<file path="src/rtl/uart_tx_ctrl.sv">
// uart_tx_ctrl: UART transmit sequencer (start bit, DATA_W bits LSB-first, stop bit).
// Define UART_PARITY_EN to insert an even-parity bit between the data bits and the stop bit.
module uart_tx_ctrl #(
    parameter int DATA_W       = 8,
    parameter int CLKS_PER_BIT = 16,
    parameter int BAUD_W       = 5,
    parameter int IDX_W        = 4
) (
    input  logic              clk,
    input  logic              rst_n,
    input  logic              start,
    input  logic [DATA_W-1:0] data_in,
    output logic              tx,
    output logic              busy,
    output logic              done
);

    localparam logic [BAUD_W-1:0] BAUD_MAX = BAUD_W'(CLKS_PER_BIT - 1);
    localparam logic [IDX_W-1:0]  IDX_LAST = IDX_W'(DATA_W - 1);

`ifdef UART_PARITY_EN
    typedef enum logic [2:0] {IDLE, START, DATA, PARITY, STOP} state_t;
`else
    typedef enum logic [1:0] {IDLE, START, DATA, STOP} state_t;
`endif

    state_t              state, state_nxt;
    logic [BAUD_W-1:0]   baud_cnt, baud_nxt;
    logic [IDX_W-1:0]    bit_idx, idx_nxt;
    logic [DATA_W-1:0]   shift_reg, shift_nxt;
    logic                tx_nxt, busy_nxt, done_nxt;
    logic                baud_tick, last_bit;
`ifdef UART_PARITY_EN
    logic                parity_bit, parity_nxt;
`endif

    assign baud_tick = (state != IDLE) && (baud_cnt == BAUD_MAX);
    assign last_bit  = (bit_idx == IDX_LAST);

    always_ff @(posedge clk or negedge rst_n) begin
        if (!rst_n) begin
            state      <= IDLE;
            baud_cnt   <= '0;
            bit_idx    <= '0;
            shift_reg  <= '0;
            tx         <= 1'b1;
            busy       <= 1'b0;
            done       <= 1'b0;
`ifdef UART_PARITY_EN
            parity_bit <= 1'b0;
`endif
        end else begin
            state      <= state_nxt;
            baud_cnt   <= baud_nxt;
            bit_idx    <= idx_nxt;
            shift_reg  <= shift_nxt;
            tx         <= tx_nxt;
            busy       <= busy_nxt;
            done       <= done_nxt;
`ifdef UART_PARITY_EN
            parity_bit <= parity_nxt;
`endif
        end
    end

    // tx is registered, so each transition loads the level of the bit being entered
    always_comb begin
        state_nxt  = state;
        baud_nxt   = baud_cnt;
        idx_nxt    = bit_idx;
        shift_nxt  = shift_reg;
        tx_nxt     = tx;
        busy_nxt   = busy;
        done_nxt   = 1'b0;
`ifdef UART_PARITY_EN
        parity_nxt = parity_bit;
`endif

        if (state != IDLE) begin
            baud_nxt = baud_tick ? '0 : baud_cnt + BAUD_W'(1);
        end

        case (state)
            IDLE: begin
                if (start) begin
                    shift_nxt  = data_in;
`ifdef UART_PARITY_EN
                    parity_nxt = ^data_in;
`endif
                    state_nxt  = START;
                    tx_nxt     = 1'b0;
                    busy_nxt   = 1'b1;
                end
            end
            START: begin
                if (baud_tick) begin
                    state_nxt = DATA;
                    tx_nxt    = shift_reg[0];
                end
            end
            DATA: begin
                if (baud_tick) begin
                    idx_nxt = bit_idx + IDX_W'(1);
                    if (last_bit) begin
`ifdef UART_PARITY_EN
                        state_nxt = PARITY;
                        tx_nxt    = parity_bit;
`else
                        state_nxt = STOP;
                        tx_nxt    = 1'b1;
`endif
                    end else begin
                        shift_nxt = shift_reg >> 1;
                        tx_nxt    = shift_reg[1];
                    end
                end
            end
`ifdef UART_PARITY_EN
            PARITY: begin
                if (baud_tick) begin
                    state_nxt = STOP;
                    tx_nxt    = 1'b1;
                end
            end
`endif
            STOP: begin
                if (baud_tick) begin
                    state_nxt = IDLE;
                    busy_nxt  = 1'b0;
                    done_nxt  = 1'b1;
                end
            end
            default: begin
                state_nxt = IDLE;
                tx_nxt    = 1'b1;
                busy_nxt  = 1'b0;
            end
        endcase

        if (state_nxt != state) begin
            baud_nxt = '0;
        end
        if (state_nxt == DATA && state != DATA) begin
            idx_nxt = '0;
        end
    end

endmodule

</file>
<file path="config.mk">
export PLATFORM = asap7
export DESIGN_NAME = uart_tx_ctrl
export DESIGN_NICKNAME = d
export VERILOG_FILES = /design/src/rtl/uart_tx_ctrl.sv
export SDC_FILE = /design/constraint.sdc
export NUM_CORES = 1
export LEC_CHECK = 0
export BUFFER_PORTS_ARGS = -buffer_cell BUFx2_ASAP7_75t_R
export CAP_MARGIN = 20
export CORE_MARGIN = 2
export CORE_UTILIZATION = 58
export CORNER = BC
export CTS_CLUSTER_DIAMETER = 25
export DETAILED_ROUTE_END_ITERATION = 6
export HOLD_SLACK_MARGIN = 2.0
export PLACE_DENSITY = 0.8
export SLEW_MARGIN = 20
export SYNTH_ARGS = -nofsm -noshare
export SYNTH_HDL_FRONTEND = slang
export SYNTH_SLANG_ARGS = --single-unit
</file>
<file path="constraint.sdc">
# times in ps, capacitances in fF
create_clock -name clk -period 220 [get_ports clk]
set_input_delay 11 -clock clk [delete_from_list [all_inputs] [get_ports clk]]
set_output_delay 11 -clock clk [all_outputs]
set_load 2 [all_outputs]
</file>
=== Yosys cells after proc, flatten, opt, wreduce, memory -nomap -nowiden ===
Cells that the tools add are included.

* Add/subtract/negate cells: 2
* Equal/unequal tests: 13
* Muxes and demuxes: 26
* Reductions and logical operators: 14

{| class="wikitable"
|+ Operators by type and width
! cell !! number
|-
| $mux 8 || 3
|-
| $pmux 8 s2 || 1
|-
| $mux 5 || 3
|-
| $mux 4 || 3
|-
| $ne 2x2->1 const B || 6
|-
| $reduce_bool 2->1 || 6
|-
| $mux 2 || 5
|-
| $mux 1 || 8
|-
| $pmux 2 s4 || 1
|-
| $reduce_and 4->1 || 2
|-
| $eq 2x2->1 const B || 3
|-
| $add 5x1->5 const B || 1
|-
| $eq 5x4->1 const B || 1
|-
| $add 4x1->4 const B || 1
|-
| $eq 4x3->1 const B || 1
|-
| $pmux 1 s3 || 1
|-
| $reduce_and 3->1 || 1
|-
| $reduce_bool 3->1 || 1
|-
| $eq 2x1->1 const B || 1
|-
| $logic_and 1x1->1 || 2
|-
| $logic_not 2->1 || 1
|-
| $ne 2x2->1 || 1
|-
| $pmux 1 s2 || 1
|-
| $reduce_and 2->1 || 1
|}

* Register bits: 22
* Bits of input ports: 11
* Output and inout bits: 3
* Word-level logic and storage cells: 62

=== Logic depth before layout (Yosys ltp) ===
Gate-level depths: netlist (run 1).

* Depth after elaboration: 8
* Mapped depth: 6
* Depth with buffers taken out: 4

=== Least setup slack after synthesis (run 1) ===
OpenSTA, ideal clock, no wires.

* Path kind: register to register
* Start point: register baud_cnt[0]
* End point: register shift_reg[0]
* Setup time: 14.7 ps
* Arrival time: 166.0 ps
* Data required time: 205.3 ps
* Path slack: 39.3 ps
* Stages on the path, launching flop included: 5
* Clock period less this slack: 180.7 ps
* Cell sequence: DFFASRHQNx1 OR4x2 OR4x1 NOR2x1 OA22x2

* Cells in the longest elaborated chain, start to end: 4

{| class="wikitable"
|+ RTL lines
! what !! RTL line !! RTL
|-
| from (decl) || 28 || <nowiki>logic [BAUD_W-1:0] baud_cnt, baud_nxt;</nowiki>
|-
| from (signal assigned) || 54 || <nowiki>baud_cnt <= baud_nxt;</nowiki>
|-
| $eq 5x4->1 || 37 || <nowiki>assign baud_tick = (state != IDLE) && (baud_cnt == BAUD_MAX);</nowiki>
|-
| $logic_and 1x1->1 || 37 ||
|-
| $ne 2x2->1 (no line) || n/a ||
|-
| $reduce_and 4->1 (no line) || n/a ||
|-
| to (signal assigned) || 56 || <nowiki>shift_reg <= shift_nxt;</nowiki>
|-
| to (decl) || 30 || <nowiki>logic [DATA_W-1:0] shift_reg, shift_nxt;</nowiki>
|}

No other way between the ends.
A chain may end at the register's enable or synchronous reset.

=== Worst setup path after layout (run 1) ===
* Start point: register baud_cnt[0]
* End point: register shift_reg[3]

Same word-level chain as after synthesis.

==> impl_results.md, run 1 <==
- CP Capture Type: register
- Final hold vios: 0
- Fin util: between 70% and 80%
- # fillers: 155
- M4 WL: 39 µm
- Mapped Avg Cell Area: 0.1373 µm²
- Setup TNS: 0 ps
- Clock buffer depth: 2
- M2 WL: 123 µm
- GP Congestion: 0.5093
- Top Ports: 14
- Crit-path max FO: 7
- Largest net degree at the start of global routing: 22
- Site Rows: 20
- N_diodes: 0
- Leakage: 0.01192 µW
- CTS Sinks: 22
- CTS tree: built
- DR pass1 iterations: 3
- Pwr/cell area: around 32000 nW/µm²
- Most common cell in the netlist: DFFASRHQNx1
- Layout Nets: 200
- Post-Layout Cell Count: 228
- First-pass GRT wire length: 593 µm
- Least-Margin Pin Slew: 68.86 ps
- Share of the synthesized area in the top cell type: 44.00%
- DR DRC count: 0
- Synth top area cells: DFFASRHQNx1 (44%), AO21x1 (8.8%), AND3x1 (5.5%)
- Root Driver: BUFx2
- I/O Buffers: 13
- Status: completed
- DR vias/cell: 6.263
- Synth warn: 1
- CP Data Required Time: about 240 ps
- Setup Fix Bufs, Post-CTS: 0
- Top FF cell, synth: DFFASRHQNx1
- Vias in the first global route: between 1000 and 1500
- DP Cell Count: ~210
- Seq cells post-synth: 22
- Fraction of layout cells with a size suffix above 1: a little under two fifths
- Die area: ~94 µm²
- Total power draw: 754.8 µW
- Post-synthesis sequential area ratio: 44.00%
- Antenna Nets Post-Route: 0
- Synth async-reset ratio: 100.0%
- Worst Hold Class: input pin to register
- Initial Util: a little over three fifths
- Synth top cells by count: DFFASRHQNx1 (22), AO21x1 (19), INVx1 (16)
- Drt total wl: 363 µm
- Post-synth top area cell: DFFASRHQNx1
- Syn Inst Count: 138
- H-tree levels: 1
- Slew Viols, Final: 0
- Worst-skew pair later-pin latency: 35 ps
- GRT Resource Usage Total: under 10%
- Routed WL per cell: 1.592 µm
- M3 wire length: 188 µm
- Max reg flops: 8
- Chip height: 9.716 µm
- Clock-pin slew on the worst setup and hold paths: 28 ps
- Via count: 1428
- Die Wd: 9.716 µm
- Peak supply drop: 16080 µV
- Hold-fix buffers, CTS: 13
- Max-cap viol count: 0
- Resized cells post-CTS: 0
- Initial drt markers: 66
- Gr ovfl total: 0
- F_max: approximately 5 GHz
- RSZ-0062 raised after global routing: no
- Cell variety after synth: 25
- WHS: 6.141 ps
- Post-Syn Area: 18.95 µm²
- CP Class: register to register
- Slew margin rel.: between 70% and 80%
- Area delta synth->final: 23.00%
- Post-DP HPWL: 267.6 µm
- Crit path DAT: around 220 ps
- Crit path time final: ~200 ps
- Inserted Clock Buffers: 3
- Worst Skew: between 2 and 3 ps
- CORE AREA: 30.33 µm²
- Crit start category: register
- Finish-stage setup viols: 0
- Final period utilization: 89.73%
worst paths after layout:
check / startpoint / to / slack [ps] / cells after the start
setup / recovery: baud_cnt[0] / shift_reg[3] / 23 / 4
hold / removal: start / state[0] / 6 / 3
setup reg to reg: baud_cnt[0] / shift_reg[3] / 23 / 4
hold reg to reg: busy / busy / 39 / 1
max in group asynchronous: rst_n / shift_reg[1] / 174 / 5
min in group asynchronous: rst_n / tx / 9 / 5
per-layer routing:
layer | global-route usage (%) | up-vias | share of wire, %
M7 | 0 | - | 0
M6 | 0 | 0 | 0
M5 | 1.432 | 0 | 3.0
M4 | 1.207 | 9 | 11
M3 | 9.367 | 101 | 52
M2 | 10.19 | 772 | 34
M1 | - | 546 | -
cells in the final DEF, fill, tap and decap left out, drive strengths merged:
master | synthesis | routed
AND2 | 5 | 5
AND3 | 12 | 12
AO21 | 19 | 19
AO32 | 1 | 1
AOI21 | 1 | 1
BUF | 5 | 34
DFFASRHQN | 22 | 22
INV | 16 | 16
NAND2 | 10 | 10
NOR2 | 6 | 6
OA21 | 4 | 4
OA211 | 2 | 2
OA22 | 7 | 7
OAI21 | 4 | 4
OAI22 | 2 | 2
OR2 | 8 | 8
OR3 | 6 | 6
OR4 | 3 | 3
TIEHI | 1 | 22
XNOR2 | 2 | 2
XOR2 | 2 | 2
metrics by stage:
stage	setup WS [ps]	area (µm²)
after floorplan	39.33	19.87
after global placement	32.77	21.97
after detailed placement	28.50	21.97
after CTS	24.73	23.31
after global routing	18.76	23.31
final	22.60	23.31
where the power goes:
part	internal [µW]	switching (µW)	leakage (µW)
logic	216	169	0.00910
clock network	39.1	45.7	0.000283
registers	228	56.9	0.00254
total	483	272	0.0119
cells by family after synthesis:
kind of cell    Yosys count  synth area share, %
simple gates             50                24.00
compound gates           40                22.77
flops                    22                44.00
buf+inv                  21                5.615
xor+xnor                  4                3.385
other cells               1               0.2308
cell type report:
class | instances | area [µm²] | share of cell area, %
tap | 40 | 1.166 | 5.003
sequential | 22 | 8.340 | 35.77
inverter | 16 | 0.6998 | 3.002
timing repair buffer | 30 | 2.245 | 9.631
tie | 22 | 0.9623 | 4.128
clock buffer | 4 | 0.3937 | 1.689
multi-input combinational | 94 | 9.506 | 40.78
worst max-delay path, cell delays in order, from the launching register on:
cell and delay, ps:
DFFASRHQNx1 58, OR4x2 44, OR4x1 35, NOR2x1 24, OA22x2 21
No activity file was read; power rests on OpenSTA's default activity.
==> run 2, diff against run 1 <==
clock period = 195 ps   (was 220 ps; I/O delays follow)
==> run 2 against run 1 <==
Setup slack worse by 20 ps. Fmax increased by 2.5%. Worst hold slack worse by 1.1 ps. Cell count rose by 1.3%. Final area increased by 0.75%. First-iteration DRC count is 21% lower. Non-clock buffer count rose by 4. Critical path type unchanged.
==> impl_results.md, run 2 (synthesized netlist as in run 1, its figures left out) <==
- Clock buffer depth: 2
- Layout Nets: 204
- RSZ-0062 raised after global routing: no
- Slew margin rel.: between 70% and 80%
- GRT Resource Usage Total: 4.757%
- CP Capture Type: register
- Initial Util: a little over three fifths
- Pwr/cell area: around 36000 nW/µm²
- I/O Buffers: 13
- Clk pwr share: approximately 8.4%
- Routed WL per cell: 1.580 µm
- Switching Power: about 310 µW
- Worst-skew pair later-pin latency: 35 ps
- Site Rows: 20
- Peak supply drop: 21270 µV
- Via count: 1462
- Crit-path max FO: 7
- Worst Hold Class: input pin to register
- Min setup slack post-route: about 2.4 ps
- H-tree levels: 1
- Hold Path Depth: 3
- Slew Viols, Final: 0
- DR DRC count: 0
- Worst Skew: 3.051 ps
- Vias in the first global route: 1347
- Post-DP HPWL: about 270 µm
- Status: completed
- CORE AREA: ~30 µm²
- Finish-stage setup viols: 0
- Worst reg-to-reg path cell count: 4
- Gate power share: 55.3%
- CTS Sinks: 22
- DP Cell Count: 215
- N_diodes: 0
- Final hold vios: 0
- F_max: 5.193 GHz
- Crit-path max cell delay: 55 ps
- Top Ports: 14
- Gr ovfl total: 0
- Antenna Nets Post-Route: 0
- Fin util: between 70% and 80%
- Die area: around 94 µm²
- Crit path DAT: 216 ps
- Max reg flops: 8
- Die Wd: 9.716 µm
- Initial drt markers: 52
- Chip height: 9.716 µm
- Crit start category: register
- Crit path time final: 192.6 ps
- GP Congestion: around 0.52
- Leakage: about 0.012 µW
- DR vias/cell: 6.329
- Sw frac: 36.29%
- CTS tree: built
- Area delta synth->final: 23.92%
- Commonest non-fill, non-tap cells in the layout: BUFx2 (29), DFFASRHQNx1 (22), TIEHIx1 (22)
- Drt total wl: 365 µm
- Setup TNS: 0 ps
- First-pass GRT wire length: 615 µm
- Post-Layout Cell Count: about 230
- CP Class: register to register
- Pint: 536.5 µW
- Max-cap viol count: 0
- Fraction of layout cells with a size suffix above 1: a little under two fifths
- Commonest non-fill, non-tap cell in the layout: BUFx2
- Clock-pin slew on the worst setup and hold paths: 26 ps
- DR pass1 iterations: 3
- Worst-path cell chain: OR4x2 > OR4x1 > NOR2x1 > OA22x2
- Crit-path slowest cell: DFFASRHQNx1
- Pre-CTS setup slack: 8.394 ps
- Least-Margin Pin Slew: approximately 72 ps
- Largest net degree at the start of global routing: 22
- Setup Fix Bufs, Post-CTS: 0
- CP Data Required Time: approximately 220 ps
- Inserted Clock Buffers: 3
- Flop pwr share: a little over a third
- Final period utilization: 98.76%
- Root Driver: BUFx2
## run 2: cell types whose count changed in the layout (fill, tap and decap cells not counted)
| cell | change |
|---|---|
| BUFx3 | +4 |
| BUFx8 | -1 |
## run 2: layer usage
| layer | share of wire (%) | wire length [µm] | track usage (%) |
|---|---|---|---|
| M2 | 36 | 132 | 10.55 |
| M3 | 50 | 183 | 9.461 |
| M4 | 8.5 | 31 | 1.124 |
| M5 | 4.7 | 17 | 1.938 |
| M6 | 0 | 0 | 0 |
| M7 | 0 | 0 | 0 |
## run 2: final cells by class
class,count,area [µm²]
Inverter,16,0.6998
Sequential cell,22,8.340
Fill cell,162,6.838
Tie cell,22,0.9623
Timing Repair Buffer,34,2.595
Multi-Input combinational cell,94,9.506
Tap cell,40,1.166
Clock buffer,3,0.2187
## run 2: worst paths after layout
kind,end,startpoint,slack (ps)
hold reg to reg,busy,busy,39
max in group asynchronous,shift_reg[5],rst_n,149
min in group asynchronous,tx,rst_n,7
setup / recovery,shift_reg[4],baud_cnt[1],2
hold / removal,state[0],start,5
setup reg to reg,shift_reg[4],baud_cnt[1],2
## run 2: what timing repair did
action                                 4_1_cts  5_1_grt
resized for setup                            0        0
endpoints found under the hold margin       30        0
hold buffers                                13        0
## run 2: through the flow
stage / instance area, µm² / power, µW / hold WS [ps]
after floorplan: 19.87 / 694.1 / -16.04
after detailed placement: 22.32 / 768.3 / 21.31
after global routing: 23.49 / 871.2 / 3.652
final: 23.49 / 842.1 / 5.070
after CTS: 23.49 / 841.5 / 4.622
after global placement: 22.32 / 759.8 / 21.24
## run 2: worst max-delay path, delay by kind of cell, from the launching register on
family,cells,cell delay (ps)
compound gates,1,21
simple gates,3,104
flops,1,55
## run 2: power groups by stage
| stage | sequential (µW) | combinational, µW | clock, µW |
|---|---|---|---|
| finish | 306 | 465 | 70.7 |
| global route | 309 | 484 | 77.3 |
| global placement | 310 | 450 | 0 |
| floorplan | 304 | 390 | 0 |
| CTS | 306 | 465 | 71.0 |
| detailed placement | 311 | 457 | 0 |
==> run 3, diff against run 2 <==
ABC_AREA = 1   (was unset)
BUFFER_PORTS_ARGS = unset   (was -buffer_cell BUFx2_ASAP7_75t_R)
CORE_UTILIZATION = 62   (was 58)
DONT_BUFFER_PORTS = 1   (was unset)
==> run 3 against run 2 <==
Global-route usage shrank 0.33 points. Count of clock-buffer cells in the layout grew 1. Routed wire length shrank 18%. Setup slack gained 6.8 ps. Non-clock buffer count shrank 8. Total power shrank 11%. First-iteration DRC count shrank 73%. Flip-flop and latch count is the same. Register-to-register slack gained 7 ps. Via count shrank 17%. Utilization grew 5.7 points. Critical endpoint is now shift_reg[6].
==> impl_results.md, run 3 <==
- Synth warn: 1
- DR DRC count: 0
- F_max: 5.383 GHz
- Final hold vios: 0
- Hold_sp: start
- Most common cell in the netlist: INVx1
- Via count: 1213
- Synth async-reset ratio: 100.0%
- Synth top area cells: DFFASRHQNx1 (44%), NAND2x1 (9.6%), AOI21x1 (6.7%)
- Mapped Avg Cell Area: 0.1429 µm²
- Die area: 91.32 µm²
- Drt total wl: 300 µm
- Reg-to-reg slack, setup: 9 ps
- Crit-path max cell delay: 58 ps
- Syn Inst Count: between 100 and 150
- Root Driver: BUFx2
- # fillers: around 140
- Max-cap viol count: 0
- GRT M4 Usage: 1.993%
- Top Ports: 14
- Min setup slack post-route: 9.225 ps
- Worst-path cell chain: INVx4 > NAND2x2 > INVx1 > BUFx3 > NOR2x1 > BUFx2 > AO21x1 > OAI21x1
- GRT Resource Usage Total: 4.431%
- GP Congestion: 0.5074
- Post-synthesis sequential area ratio: 43.56%
- Hold EP: baud_cnt[4]
- Reg-to-reg endpoint: shift_reg[6]
- Fin util: 83.12%
- Fraction of layout cells with a size suffix above 1: between 20% and 30%
- Status: completed
- Pwr/cell area: 32300 nW/µm²
- CTS Sinks: 22
- Least-Margin Pin Slew: 68.14 ps
- First-pass GRT wire length: 524 µm
- Synth top cells by count: INVx1 (24), DFFASRHQNx1 (22), NAND2x1 (21)
- Initial drt markers: 14
- Cell variety after synth: 21
- M3 Track Usage GR: 8.868%
- Worst-skew pair later-pin latency: about 35 ps
- Site Rows: 19
- Worst Skew: roughly 2.9 ps
- CORE AREA: 27.98 µm²
- Clock buffer depth: 2
- Hold Path Depth: 4
- Post-DP HPWL: 222.8 µm
- Post-Syn Area: 19.14 µm²
- Initial Util: about two thirds
- Worst Hold Class: input pin to register
- CTS tree: built
- Antenna Nets Post-Route: 0
- Clock-pin slew on the worst setup and hold paths: 26 ps
- Grt M2 use: under 10%
- Worst reg2reg startpoint: state[1]
- Gr ovfl total: 0
- Finish-stage setup viols: 0
- Crit path time final: approximately 190 ps
- Final period utilization: 95.27%
- Routed WL per cell: 1.357 µm
- Post-Layout Cell Count: 221
- I/O Buffers: 0
- Crit-path max FO: 14
- H-tree levels: 1
- Share of the synthesized area in the top cell type: 43.56%
- Critical path's top delay family: buffers and inverters
- Post-synth top area cell: DFFASRHQNx1
- Chip height: between 9 and 10 µm
- Slew Viols, Final: 0
- Vias in the first global route: 1190
- CP Capture Type: register
- RSZ-0062 raised after global routing: no
- Seq cells post-synth: 22
- Area delta synth->final: 21.47%
- Inserted Clock Buffers: 3
- Total power draw: 751.1 µW
- DP Cell Count: 196
- Resized cells post-CTS: 0
- Layout Nets: 195
- CP Class: register to register
- Max reg flops: 8
- Crit start category: register
- DR vias/cell: 5.489
- Peak supply drop: 14300 µV
- Crit-path slowest cell: DFFASRHQNx1
- Setup Fix Bufs, Post-CTS: 0
- Slew margin rel.: 78.70%
- Leakage: 0.01088 µW
- Worst reg-to-reg path cell count: 8
- Crit path DAT: 208 ps
- CP Data Required Time: 218 ps
- Largest net degree at the start of global routing: 23
- DR pass1 iterations: 2
- Commonest non-fill, non-tap cells in the layout: INVx1 (24), BUFx2 (24), DFFASRHQNx1 (22), TIEHIx1 (22), NAND2x1 (21)
- Top FF cell, synth: DFFASRHQNx1
- Pre-CTS setup slack: 15.54 ps
- Most used routing layer: M3
- Setup TNS: 0 ps
- N_diodes: 0
- Combined buffer and inverter count along the critical path: 4
- Die Wd: around 9.6 µm
==> run 3: report_power, final <==
group | internal, µW | switching [µW] | leakage, µW
clock | 44.0 | 50.6 | 0.000283
combinational | 161 | 210 | 0.00817
sequential | 231 | 54.6 | 0.00243
total | 436 | 315 | 0.0109
==> run 3: per-stage QoR <==
step | hold slack [ps] | area (µm²)
2_1_floorplan | -16.04 | 20.06
3_3_place_gp | -8.843 | 21.33
3_5_place_dp | -8.718 | 21.33
4_1_cts | 2.369 | 23.26
5_1_grt | 2.428 | 23.26
6_report | 3.107 | 23.26
==> run 3: final cells by class <==
type	instances	area, µm²	share of cell area (%)
sequential	22	8.340	35.86
clock buffer	4	0.3937	1.693
tap	38	1.108	4.765
multi-input combinational	84	9.287	39.94
timing repair buffer	26	2.027	8.715
tie	22	0.9623	4.138
inverter	25	1.137	4.890
==> run 3: logic make-up after synthesis <==
| group | count (synthesis) | share of synthesized area [%] |
|---|---|---|
| compound gates | 33 | 18.96 |
| simple gates | 46 | 25.36 |
| other cells | 1 | 0.2285 |
| buf+inv | 27 | 7.692 |
| xor+xnor | 5 | 4.189 |
| flops | 22 | 43.56 |
==> run 3: layer usage <==
layer	share of wire, %	wire length (µm)	vias to the layer above
M4	10	31	12
M2	36	107	652
M3	49	148	59
M1	-	-	490
M7	0	0	-
M6	0	0	0
M5	4.0	12	0
==> run 3: how the worst max path moves through the flow <==
stage	start	endpoint	slack (ps)	depth (start not counted)
after floorplan	state[0]	shift_reg[5]	3	6
after global routing	state[1]	shift_reg[6]	3	8
after CTS	state[1]	shift_reg[1]	12	8
final	state[1]	shift_reg[6]	9	8
after global placement	baud_cnt[0]	baud_cnt[1]	20	6
after detailed placement	baud_cnt[0]	baud_cnt[0]	16	6
==> run 3: worst reg2reg max path, stage by stage, from the launching register on <==
cell and delay (ps):
DFFASRHQNx1 58, INVx4 15, NAND2x2 13, INVx1 9
BUFx3 24, NOR2x1 14, BUFx2 15, AO21x1 16
OAI21x1 9
==> run 3: timing repair <==
item                                    CTS  global route
hold endpoints to repair                 33             0
hold buffers                             21             0
endpoints found under the setup margin    0             0
